$ cat config.mk
export PLATFORM = ihp-sg13g2
export DESIGN_NAME = multi_clk_div
export DESIGN_NICKNAME = d
export VERILOG_FILES = /design/src/rtl/multi_clk_div.sv
export SDC_FILE = /design/constraint.sdc
export NUM_CORES = 1
export LEC_CHECK = 0
export BUFFER_PORTS_ARGS = -buffer_cell sg13g2_buf_4
export CELL_PAD_IN_SITES_DETAIL_PLACEMENT = 1
export CELL_PAD_IN_SITES_GLOBAL_PLACEMENT = 1
export CORE_AREA = 25 25 317 320
export CTS_CLUSTER_SIZE = 4
export DETAILED_ROUTE_END_ITERATION = 7
export DIE_AREA = 0 0 342 345
export PLACE_DENSITY_LB_ADDON = 0.1
export SLEW_MARGIN = 20
export SYNTH_ARGS = -nofsm -noshare
export SYNTH_HDL_FRONTEND = slang
export SYNTH_SLANG_ARGS = --single-unit
$ cat constraint.sdc
create_clock -name clk -period 8.8 [get_ports clk]
set_clock_uncertainty 0.2 [all_clocks]
set_input_delay 0.44 -clock clk [delete_from_list [all_inputs] [get_ports clk]]
set_output_delay 0.44 -clock clk [all_outputs]
set_load 0.01 [all_outputs]
$ cat src/rtl/multi_clk_div.sv
// Purpose : CHANNELS independent toggling dividers from one clock, each with a
//           runtime-loadable period, enable, free-run/one-shot mode and global restart.
// Latency : tick/div_clk/done registered, one cycle after the wrap condition; loads
//           apply on the cycle after accept (channel idle) or at the next wrap (running).
// Backpressure: load_ready low while the addressed channel still holds an unapplied period;
//           out-of-range channel numbers are always ready and silently discarded.
//
// Ports:
//   clk, rst                 clock, asynchronous active-high reset
//   en, oneshot              per-channel run enable and mode (1 = one-shot)
//   restart                  synchronous pulse: zero all counters/outputs, keep periods
//   load_valid/ready/ch/period  period load handshake
//   tick                     one-cycle pulse per wrap
//   div_clk                  toggles on every wrap
//   done                     one-shot completed flag
module multi_clk_div #(
    parameter int               CHANNELS       = 4,
    parameter int               CNT_W          = 32,
    parameter logic [CNT_W-1:0] DEFAULT_PERIOD = CNT_W'(25_000_000),
    parameter int               CH_W           = 2
) (
    input  logic                clk,
    input  logic                rst,
    input  logic [CHANNELS-1:0] en,
    input  logic [CHANNELS-1:0] oneshot,
    input  logic                restart,
    input  logic                load_valid,
    input  logic [CH_W-1:0]     load_ch,
    input  logic [CNT_W-1:0]    load_period,
    output logic                load_ready,
    output logic [CHANNELS-1:0] tick,
    output logic [CHANNELS-1:0] div_clk,
    output logic [CHANNELS-1:0] done
);

    localparam logic [31:0] NUM_CH = 32'(CHANNELS);

    // Per-channel state
    logic [CNT_W-1:0]    cnt    [CHANNELS];
    logic [CNT_W-1:0]    period [CHANNELS];
    logic [CNT_W-1:0]    shadow [CHANNELS];
    logic [CHANNELS-1:0] pend;

    // Combinational decode
    logic [31:0]         load_ch_ext;
    logic                load_in_range;
    logic [CHANNELS-1:0] run;
    logic [CHANNELS-1:0] at_term;
    logic [CHANNELS-1:0] wrap;
    logic [CHANNELS-1:0] apply;
    logic [CHANNELS-1:0] sel;
    logic [CHANNELS-1:0] accept;

    assign load_ch_ext   = 32'(load_ch);
    assign load_in_range = (load_ch_ext < NUM_CH);

    always_comb begin
        run        = en & ~done;
        at_term    = '0;
        wrap       = '0;
        apply      = '0;
        sel        = '0;
        for (int i = 0; i < CHANNELS; i++) begin
            at_term[i] = (cnt[i] == period[i]);
            wrap[i]    = run[i] && at_term[i];
            // A pending period is only swapped in when the counter is about to be
            // zeroed (idle channel or wrap), so the counter can never sit above a
            // freshly loaded smaller period. restart leaves pend alone entirely.
            apply[i]   = pend[i] && !restart && (!run[i] || at_term[i]);
            sel[i]     = load_in_range && (load_ch_ext == 32'(i));
        end
        // Out-of-range channel: sel is all zero, so ready is high and nothing latches.
        load_ready = ~|(sel & pend);
        accept     = sel & {CHANNELS{load_valid && load_ready}};
    end

    always_ff @(posedge clk or posedge rst) begin
        if (rst) begin
            for (int i = 0; i < CHANNELS; i++) begin
                cnt[i]    <= '0;
                period[i] <= DEFAULT_PERIOD;
                shadow[i] <= '0;
            end
            pend    <= '0;
            tick    <= '0;
            div_clk <= '0;
            done    <= '0;
        end else begin
            for (int i = 0; i < CHANNELS; i++) begin
                // accept needs pend=0 and apply needs pend=1, so these never collide;
                // a load accepted on a wrap cycle therefore waits for the next wrap.
                if (accept[i]) begin
                    shadow[i] <= load_period;
                    pend[i]   <= 1'b1;
                end else if (apply[i]) begin
                    period[i] <= shadow[i];
                    pend[i]   <= 1'b0;
                end

                if (restart) begin
                    cnt[i]     <= '0;
                    tick[i]    <= 1'b0;
                    div_clk[i] <= 1'b0;
                    done[i]    <= 1'b0;
                end else if (!en[i]) begin
                    // done can only be set while en is high, so clearing it whenever
                    // en is low is exactly a clear on the falling edge of en.
                    cnt[i]  <= '0;
                    tick[i] <= 1'b0;
                    done[i] <= 1'b0;
                end else if (done[i]) begin
                    // Finished one-shot: parked at zero until en drops or restart.
                    cnt[i]  <= '0;
                    tick[i] <= 1'b0;
                end else if (wrap[i]) begin
                    cnt[i]     <= '0;
                    tick[i]    <= 1'b1;
                    div_clk[i] <= ~div_clk[i];
                    if (oneshot[i]) begin
                        done[i] <= 1'b1;
                    end
                end else begin
                    cnt[i]  <= cnt[i] + CNT_W'(1);
                    tick[i] <= 1'b0;
                end
            end
        end
    end

endmodule

==> flow_metrics.env, run 1 <==
export IMPL_status="finished, violations left"
export IMPL_violations="max-fanout violations"
export IMPL_fillers=5238
export IMPL_grt_max_degree=17
export IMPL_syn_area_um2=42100
export IMPL_crit_start="rst"
export IMPL_drc_errors=0
export IMPL_synth_common_cells="400 x dfrbpq_1, 309 x nand4_1, 275 x o21ai_1, 173 x nand3_1"
export IMPL_min_from="en[0]"
export IMPL_dp_hpwl_um=67700
export IMPL_cp_data_required_time_ns=8.76
export IMPL_vias=18800
export IMPL_start_kind="input port"
export IMPL_hold_depth=3
export IMPL_tritoncts_num_buffers=117
export IMPL_first_pass_iters=5
export IMPL_drt_metal2_wl_um=49500
export IMPL_synth_most_common_cell="dfrbpq_1"
export IMPL_holdCritPathClass="input port to register"
export IMPL_die_area_um2=118000
export IMPL_coreArea_um2=84800
export IMPL_power_density_nw_per_um2=140
export IMPL_cts_tree="built"
export IMPL_grt_pass1_vias=20000
export IMPL_drive_above_1_share=0.0729
export IMPL_r2r_cells=8
export IMPL_grt_overflow_total=0
export IMPL_layout_nets=2698
export IMPL_worstPathMaxFanout=8
export IMPL_cts_root_buf="buf_16"
export IMPL_cap_violations=0
export IMPL_yosysWarnings=1
export IMPL_relSlewSlack=0.774
export IMPL_syn_inst=2487
export IMPL_route_metal3_wl_um=39600
export IMPL_crit_type="input port to asynchronous set/reset pin"
export IMPL_path_clk_slew_ns=0.02
export IMPL_clkSinkCount=400
export IMPL_worstSkewPairLatency_ns=0.34
export IMPL_port_buffers=58
export IMPL_nWellTaps=0
export IMPL_post_synth_top_area_fraction=0.466
export IMPL_setup_tns_ns=0
export IMPL_synth_flop_cell="dfrbpq_1"
export IMPL_drv_slew=0
export IMPL_worst_slew_pin_transition_ns=0.567
export IMPL_routabilityCongestion=0.465
export IMPL_io_pins=59
export IMPL_ir_worst_vdd_mv=2.80
export IMPL_end_kind="asynchronous set/reset pin"
export IMPL_drt_iter0_markers=1157
export IMPL_wl_per_cell_um=34.0
export IMPL_avgSynthCellArea_um2=16.9
export IMPL_finalHoldViolations=0
export IMPL_area_growth_pct=13.0
export IMPL_fin_crit_sh=0.285
export IMPL_grt_use_total=0.101
export IMPL_htreeDepth=4
export IMPL_cp_arrival_ns=2.47
export IMPL_die_height_um=345
export IMPL_synth_fp_nets=2533
export IMPL_fin_ws_ns=6.29
export IMPL_period_needed_ns=2.51
export IMPL_setup_violations=0
export IMPL_drv_fanout=1
export IMPL_whs_endpoint="done[0]"
export IMPL_r2r_start="period[53]"
export IMPL_power_leakage_nw=2430
export IMPL_postRouteAntennaNets=0
export IMPL_grt_setup_unrepaired="false"
export IMPL_regToRegEndpoint="cnt[53]"
export IMPL_antenna_cells=0
export IMPL_grt_pass1_wl_um=141000
export IMPL_hold_buffers=0
export IMPL_metal4_length_um=1380
export IMPL_fmax_mhz=399
export IMPL_die_x_um=342
export IMPL_start_util=0.496
export IMPL_finalPower_w=0.00668
export IMPL_seq_area_frac_synth=0.466
export IMPL_synth_cell_types=31
export IMPL_cts_resized=0
export IMPL_clockBufferDepth=3
export IMPL_antenna_found_initial=0
export IMPL_routed_via_density=7.06
export IMPL_r2r_setup_slack_ns=6.31
export IMPL_rows=77
export IMPL_synth_area_top_cells="dfrbpq_1 47%, nand4_1 8.0%, o21ai_1 5.9%"
export IMPL_synth_area_leader_cell="dfrbpq_1"
export IMPL_cts_setup_buffers=0
export IMPL_routed_wl_um=90500
export IMPL_place_ws_ns=5.86
export IMPL_synth_seq_cells=400
how the worst max path moves through the flow:
| stage | depth (start not counted) | end |
|---|---|---|
| floorplan | 1 | cnt[0] |
| global placement | 10 | cnt[59] |
| detailed placement | 10 | cnt[59] |
| CTS | 10 | cnt[63] |
| global route | 10 | cnt[59] |
| finish | 10 | cnt[59] |
worst max-delay path: stages:
cell,delay (ns)
buf_4,0.06
inv_1,0.12
buf_1,0.21
buf_1,0.22
buf_1,0.24
buf_1,0.22
buf_1,0.21
buf_1,0.24
buf_1,0.25
buf_1,0.25
final cells by class:
class,instances,area (µm²),share of cell area
sequential,400,19600,0.412
clock buffer,129,5850,0.123
multi-input combinational,1723,18800,0.395
inverter,24,131,0.00275
timing repair buffer,386,3220,0.0677
power by group:
group | switching (W) | internal, W | total (W)
combinational | 0.000361 | 0.000352 | 0.000713
clock | 0.000762 | 0.00212 | 0.00288
sequential | 0.000191 | 0.00289 | 0.00308
state kept, by name, summed over array words and instances, names as in the netlist:
register and cells:
cnt 128, period 128, tick 4, div_clk 4, pend 4, shadow 128, done 4
per-stage QoR:
stage	instance area [µm²]	hold slack, ns	cells	utilization
CTS	47600	0.00376	2662	0.561
finish	47600	0.0552	2662	0.561
detailed placement	41700	0.108	2533	0.492
global route	47600	0.00546	2662	0.561
global placement	41700	0.102	2533	0.492
floorplan	42100	0.0964	2487	-
logic make-up (layout without fill, tap and decap cells):
| group | Yosys count | in the layout | share of synthesized area |
|---|---|---|---|
| xor gates and xnor gates | 240 | 240 | 0.0828 |
| muxes | 133 | 133 | 0.0578 |
| DFF | 400 | 400 | 0.466 |
| AOI/OAI and AO/OA | 293 | 293 | 0.0633 |
| and+or+nand+nor | 1057 | 1057 | 0.242 |
| buffers and inverters | 364 | 539 | 0.0883 |
layer usage:
| metal | part of all wire | up-vias | track usage |
|---|---|---|---|
| Metal4 | 0.015 | 0 | 0.0000362 |
| Metal5 | 0 | - | 0 |
| Metal2 | 0.55 | 9055 | 0.255 |
| Metal1 | - | 9437 | - |
| Metal3 | 0.44 | 293 | 0.157 |
cells in the final DEF (no fill, tap or decap), types with 17 or more instances in the layout:
cell	instances
nand2_1	43
dfrbpq_1	400
a21oi_1	17
nor2_1	150
nand3_1	173
nor3_1	17
buf_16	129
nor4_1	79
buf_4	58
mux2_1	132
inv_1	24
and2_1	141
buf_1	328
nand4_1	309
o21ai_1	275
and4_1	26
xor2_1	151
nor2b_1	85
xnor2_1	89
(Power assumes the default switching activity.)
==> inputs of run 2 (changes only) <==
ABC_AREA = 1   (was unset)
CORE_AREA = 25 25 292 295   (was 25 25 317 320)
DIE_AREA = 0 0 317 320   (was 0 0 342 345)
clock period = 2.3 ns   (was 8.8 ns; I/O delays follow)
==> flow_metrics.env, run 2 <==
export IMPL_fin_crit_sh=1.08
export IMPL_first_pass_iters=4
export IMPL_status="finished, violations left"
export IMPL_start_util=0.443
export IMPL_synth_area_top_cells="dfrbpq_1 62%, nand2_1 5.6%, o21ai_1 5.3%"
export IMPL_coreArea_um2=71500
export IMPL_power_density_nw_per_um2=645
export IMPL_synth_compound_area_frac=0.0702
export IMPL_cp_data_required_time_ns=2.39
export IMPL_rows=71
export IMPL_grt_setup_unrepaired="true"
export IMPL_finalHoldViolations=0
export IMPL_cp_arrival_ns=2.58
export IMPL_antenna_found_initial=0
export IMPL_avgSynthCellArea_um2=18.2
export IMPL_drive_above_1_share=0.141
export IMPL_cts_tree="built"
export IMPL_synth_common_cells="400 x dfrbpq_1, 244 x nand2_1, 194 x inv_1, 186 x o21ai_1, 179 x nor2_1"
export IMPL_drv_slew=0
export IMPL_worstSkewPairLatency_ns=0.42
export IMPL_routed_via_density=6.13
export IMPL_path_cells="nand3_1 -> nor3_2 -> nand4_1 -> nor3_2 -> nand4_1 -> nor3_2 -> nand4_1 -> nor3_2 -> nand4_1 -> buf_2 -> nor3_2 -> nand2_2 -> nor2_2 -> buf_1 -> nor3_2"
export IMPL_grt_pass1_wl_um=103000
export IMPL_layout_nets=2238
export IMPL_clockBufferDepth=3
export IMPL_synth_most_common_cell="dfrbpq_1"
export IMPL_synth_seq_cells=400
export IMPL_top_regs="cnt (128), period (128), shadow (128)"
export IMPL_grt_overflow_total=0
export IMPL_start_kind="register"
export IMPL_cap_violations=0
export IMPL_synth_area_leader_cell="dfrbpq_1"
export IMPL_drc_errors=0
export IMPL_crit_type="register to register"
export IMPL_syn_inst=1740
export IMPL_fillers=4293
export IMPL_setup_tns_ns=-1.55
export IMPL_muxShareOfSynthArea=0.0372
export IMPL_routabilityCongestion=0.477
export IMPL_synth_flop_cell="dfrbpq_1"
export IMPL_violations="max-fanout violations, negative setup slack"
export IMPL_finalPower_w=0.0265
export IMPL_fin_ws_ns=-0.188
export IMPL_power_leakage_nw=2040
export IMPL_yosys_area_share_simple=0.177
export IMPL_synth_cell_types=27
export IMPL_final_util=0.575
export IMPL_syn_area_um2=31700
export IMPL_worstPathMaxFanout=5
export IMPL_antenna_cells=0
export IMPL_port_buffers=58
export IMPL_nWellTaps=0
export IMPL_fmax_mhz=402
export IMPL_critPathSlowestCell="nand4_1"
export IMPL_die_x_um=317
export IMPL_relSlewSlack=0.850
export IMPL_drt_iter0_markers=640
export IMPL_period_needed_ns=2.49
export IMPL_end_kind="register"
export IMPL_area_growth_pct=29.8
export IMPL_seq_area_frac_synth=0.618
export IMPL_postRouteAntennaNets=0
export IMPL_mostFrequentLayoutCell="dfrbpq_1"
export IMPL_setup_violations=18
export IMPL_drv_fanout=1
export IMPL_path_clk_slew_ns=0.02
export IMPL_die_height_um=320
export IMPL_io_pins=59
export IMPL_synth_comb_area_leader="simple AND/OR/NAND/NOR gates"
export IMPL_grt_pass1_vias=14300
export IMPL_wl_per_cell_um=31.1
export IMPL_routed_wl_um=68400
export IMPL_tritoncts_num_buffers=117
export IMPL_cp_slowest_stage_delay_ns=0.21
export IMPL_die_area_um2=101000
export IMPL_yosysWarnings=1
export IMPL_vias=13500
export IMPL_synth_fp_nets=1786
export IMPL_post_synth_top_area_fraction=0.618
export IMPL_dp_hpwl_um=48900
export IMPL_layout_common_cells="394 x dfrbpq_1, 260 x buf_1, 231 x nand2_1, 186 x o21ai_1, 184 x inv_1"
export IMPL_synthXorXnorAreaFrac=0.0476
export IMPL_ir_worst_vdd_mv=8.14
export IMPL_grt_use_total=0.0860
export IMPL_cts_root_buf="buf_8"
export IMPL_worst_slew_pin_transition_ns=0.376
export IMPL_htreeDepth=4
export IMPL_clkSinkCount=400
export IMPL_crit_top_cell="nor3_2"
export IMPL_holdCritPathClass="input port to register"
export IMPL_grt_max_degree=17
==> run 2: changes by cell type in the layout (fill, tap and decap cells not counted), sizes merged, moves of 28 or more <==
cell / previous run / this run
nand4: 309 / 52
nand2: 44 / 247
inv: 24 / 195
nand3: 173 / 17
and2: 141 / 6
xor2: 151 / 38
nor3: 18 / 128
o21ai: 275 / 186
nor2b: 85 / 14
nor4: 81 / 10
mux2: 132 / 65
dlygate4sd3: 0 / 49
buf: 515 / 482
nor2: 152 / 180
==> run 2: what timing repair did <==
| action | 4_1_cts | 5_1_grt |
|---|---|---|
| hold buffers | 49 | 0 |
| setup buffers | 11 | 71 |
| setup endpoints to repair | 12 | 35 |
| endpoints found under the hold margin | 173 | 0 |
| pin swaps | 4 | 30 |
| resized for setup | 1 | 65 |
==> run 2: kinds of logic (layout without fill, tap and decap cells) <==
kind of cell,Yosys count,in the layout
multiplexers,65,65
XOR/XNOR,104,104
AO/OA/AOI/OAI,240,240
buffers and inverters,264,726
flip-flops,400,400
AND/OR/NAND/NOR,667,667
==> run 2: cell type report <==
| cell class | count | area [µm²] | share of cell area |
|---|---|---|---|
| Timing Repair Buffer | 402 | 3900 | 0.0948 |
| Multi-Input combinational cell | 1076 | 10700 | 0.260 |
| Sequential cell | 400 | 19600 | 0.477 |
| Inverter | 195 | 1090 | 0.0264 |
| Clock buffer | 129 | 5830 | 0.142 |
==> run 2: final timing paths <==
check,startpoint,endpoint,slack [ns],cells past startpoint
max,cnt[64],cnt[91],-0.19,15
min reg2reg,shadow[83],period[83],0.06,1
min,oneshot[3],done[3],0.06,4
max in group asynchronous,rst,shadow[74],0.96,7
min in group asynchronous,rst,cnt[126],0.26,4
max reg2reg,cnt[64],cnt[91],-0.19,15
==> run 2: where the power goes <==
part	switching (W)	total (W)	internal (W)
clock	0.00285	0.0109	0.00806
combinational	0.00121	0.00243	0.00122
sequential	0.000931	0.0132	0.0122
==> run 2: per-stage QoR <==
stage | cells | instance area (µm²) | setup slack (ns) | hold WS, ns
after floorplan | 1740 | 31700 | -0.0616 | 0.000560
after global placement | 1944 | 33700 | 0.0136 | 0.0636
after detailed placement | 1944 | 33700 | -0.0896 | 0.0675
after CTS | 2133 | 40400 | 0.0000839 | 0.0168
after global routing | 2202 | 41100 | -0.342 | 0.0305
final | 2202 | 41100 | -0.188 | 0.0649
==> run 2: layer usage <==
metal	GRT usage	wire length, µm
Metal2	0.214	37700
Metal3	0.137	29700
Metal4	0.000376	962
Metal5	0	0
==> run 2: worst max-delay path: cells and delay by family (launching register included) <==
family                 cells  cell delay [ns]
AND/OR/NAND/NOR           13             1.76
buffers and inverters      2             0.21
flip-flops                 1             0.18
==> inputs of run 3 (changes only) <==
clock period = 2.2 ns   (was 2.3 ns; I/O delays follow)
==> flow_metrics.env, run 3 (synthesized netlist as in run 2, its figures left out) <==
export IMPL_status="finished, violations left"
export IMPL_violations="max-fanout violations, negative setup slack"
export IMPL_regToRegEndpoint="cnt[63]"
export IMPL_fin_crit_sh=1.07
export IMPL_tritoncts_num_buffers=117
export IMPL_fillers=4269
export IMPL_path_cells="nand3_1 -> nor3_2 -> nand4_1 -> nor3_2 -> nand4_1 -> nor3_2 -> nand4_1 -> nor3_2 -> nand4_1 -> nor3_2 -> nand3_1 -> nand2b_1 -> nor2b_2"
export IMPL_route_metal3_wl_um=29600
export IMPL_drv_fanout=1
export IMPL_period_needed_ns=2.36
export IMPL_cp_slowest_stage_delay_ns=0.19
export IMPL_cts_tree="built"
export IMPL_start_util=0.443
export IMPL_vias=13600
export IMPL_r2r_start="cnt[32]"
export IMPL_routed_wl_um=70000
export IMPL_critPathSlowestCell="nor3_2"
export IMPL_setup_violations=26
export IMPL_worstPathMaxFanout=5
export IMPL_drv_slew=0
export IMPL_drive_above_1_share=0.151
export IMPL_routabilityCongestion=0.464
export IMPL_top_regs="cnt (128), period (128), shadow (128)"
export IMPL_cts_root_buf="buf_8"
export IMPL_post_route_cell_area_um2=41600
export IMPL_ir_worst_vdd_mv=10.1
export IMPL_worstSkewPairLatency_ns=0.42
export IMPL_rows=71
export IMPL_dp_hpwl_um=49600
export IMPL_r2r_setup_slack_ns=-0.16
export IMPL_clockBufferDepth=3
export IMPL_crit_top_cell="nor3_2"
export IMPL_layout_common_cells="394 x dfrbpq_1, 281 x buf_1, 233 x nand2_1, 186 x o21ai_1, 180 x inv_1"
export IMPL_whs_endpoint="done[1]"
export IMPL_r2r_cells=13
export IMPL_antenna_found_initial=0
export IMPL_grt_use_total=0.0895
export IMPL_coreArea_um2=71500
export IMPL_area_growth_pct=31.2
export IMPL_die_area_um2=101000
export IMPL_finalHoldViolations=0
export IMPL_metal4_length_um=1030
export IMPL_path_clk_slew_ns=0.02
export IMPL_drc_errors=0
export IMPL_clkSinkCount=400
export IMPL_first_pass_iters=4
export IMPL_cp_arrival_ns=2.46
export IMPL_crit_family="simple AND/OR/NAND/NOR gates"
export IMPL_htreeDepth=4
export IMPL_wl_per_cell_um=31.3
export IMPL_fin_ws_ns=-0.158
export IMPL_cap_violations=0
export IMPL_end_kind="register"
export IMPL_fin_hold_ws_ns=0.0473
export IMPL_grt_pass1_vias=14800
export IMPL_fmax_mhz=424
export IMPL_postRouteAntennaNets=0
export IMPL_start_kind="register"
export IMPL_nWellTaps=0
export IMPL_worst_slew_pin_transition_ns=0.401
export IMPL_holdCritPathClass="input port to register"
export IMPL_placed_area_um2=33800
export IMPL_layout_nets=2264
export IMPL_drt_metal2_wl_um=39400
export IMPL_grt_max_degree=17
export IMPL_path_buf_inv=0
export IMPL_io_pins=59
export IMPL_die_x_um=317
export IMPL_grt_pass1_wl_um=107000
export IMPL_antenna_cells=0
export IMPL_power_leakage_nw=2010
export IMPL_grt_setup_unrepaired="true"
export IMPL_port_buffers=58
export IMPL_power_density_nw_per_um2=671
export IMPL_die_height_um=320
export IMPL_relSlewSlack=0.840
export IMPL_drt_iter0_markers=590
export IMPL_grt_overflow_total=0
export IMPL_routed_via_density=6.09
export IMPL_cp_data_required_time_ns=2.30
export IMPL_mostFrequentLayoutCell="dfrbpq_1"
export IMPL_hold_depth=4
export IMPL_min_from="en[1]"
export IMPL_crit_type="register to register"
run 3: timing repair:
action / in CTS / in global routing
pin swaps: 8 / 34
setup endpoints to repair: 17 / 96
resized for setup: 7 / 82
hold endpoints to repair: 196 / 1
hold buffers: 50 / 1
setup buffers: 77 / 50
run 3: layer usage:
layer   share of wire  global-route usage  vias up
Metal1              -                   -     7055
Metal2           0.56               0.231     6427
Metal4          0.015            0.000834        2
Metal5       0.000071                   0        -
Metal3           0.42               0.136      136
run 3: area by class of cell:
class / count / area, µm² / area share
flip-flops and latches: 400 / 19600 / 0.472
clock buffers: 139 / 5900 / 0.142
repair buffers: 428 / 4170 / 0.100
inverters: 195 / 1110 / 0.0266
multi-input cells: 1076 / 10800 / 0.259
run 3: worst reg2reg max path, stage delays in order, from the launching register on:
cell	delay [ns]
dfrbpq_1	0.18
nand3_1	0.14
nor3_2	0.14
nand4_1	0.17
nor3_2	0.13
nand4_1	0.17
nor3_2	0.15
nand4_1	0.17
nor3_2	0.14
nand4_1	0.16
nor3_2	0.19
nand3_1	0.14
nand2b_1	0.06
nor2b_2	0.10
run 3: power breakdown:
group,internal (W),switching [W]
clock,0.00848,0.00303
sequential,0.0128,0.00102
combinational,0.00128,0.00128
total,0.0226,0.00533
run 3: worst max path at each step:
stage	from	end	depth (start not counted)
CTS	cnt[34]	cnt[63]	13
global placement	cnt[2]	cnt[31]	13
global route	cnt[32]	cnt[63]	13
detailed placement	cnt[34]	cnt[63]	13
finish	cnt[32]	cnt[63]	13
floorplan	cnt[32]	cnt[63]	14
run 3: metrics by stage:
step | total power, W | utilization | setup WS, ns | setup TNS, ns | instances
final | 0.0279 | 0.581 | -0.158 | -1.68 | 2238
after global routing | 0.0288 | 0.581 | -0.364 | -8.40 | 2238
after CTS | 0.0280 | 0.575 | -0.0369 | -0.0708 | 2227
after detailed placement | 0.0163 | 0.473 | -0.0489 | -0.224 | 1961
after global placement | 0.0162 | 0.473 | 0.0553 | 0 | 1961
after floorplan | 0.0153 | - | -0.160 | -2.39 | 1740
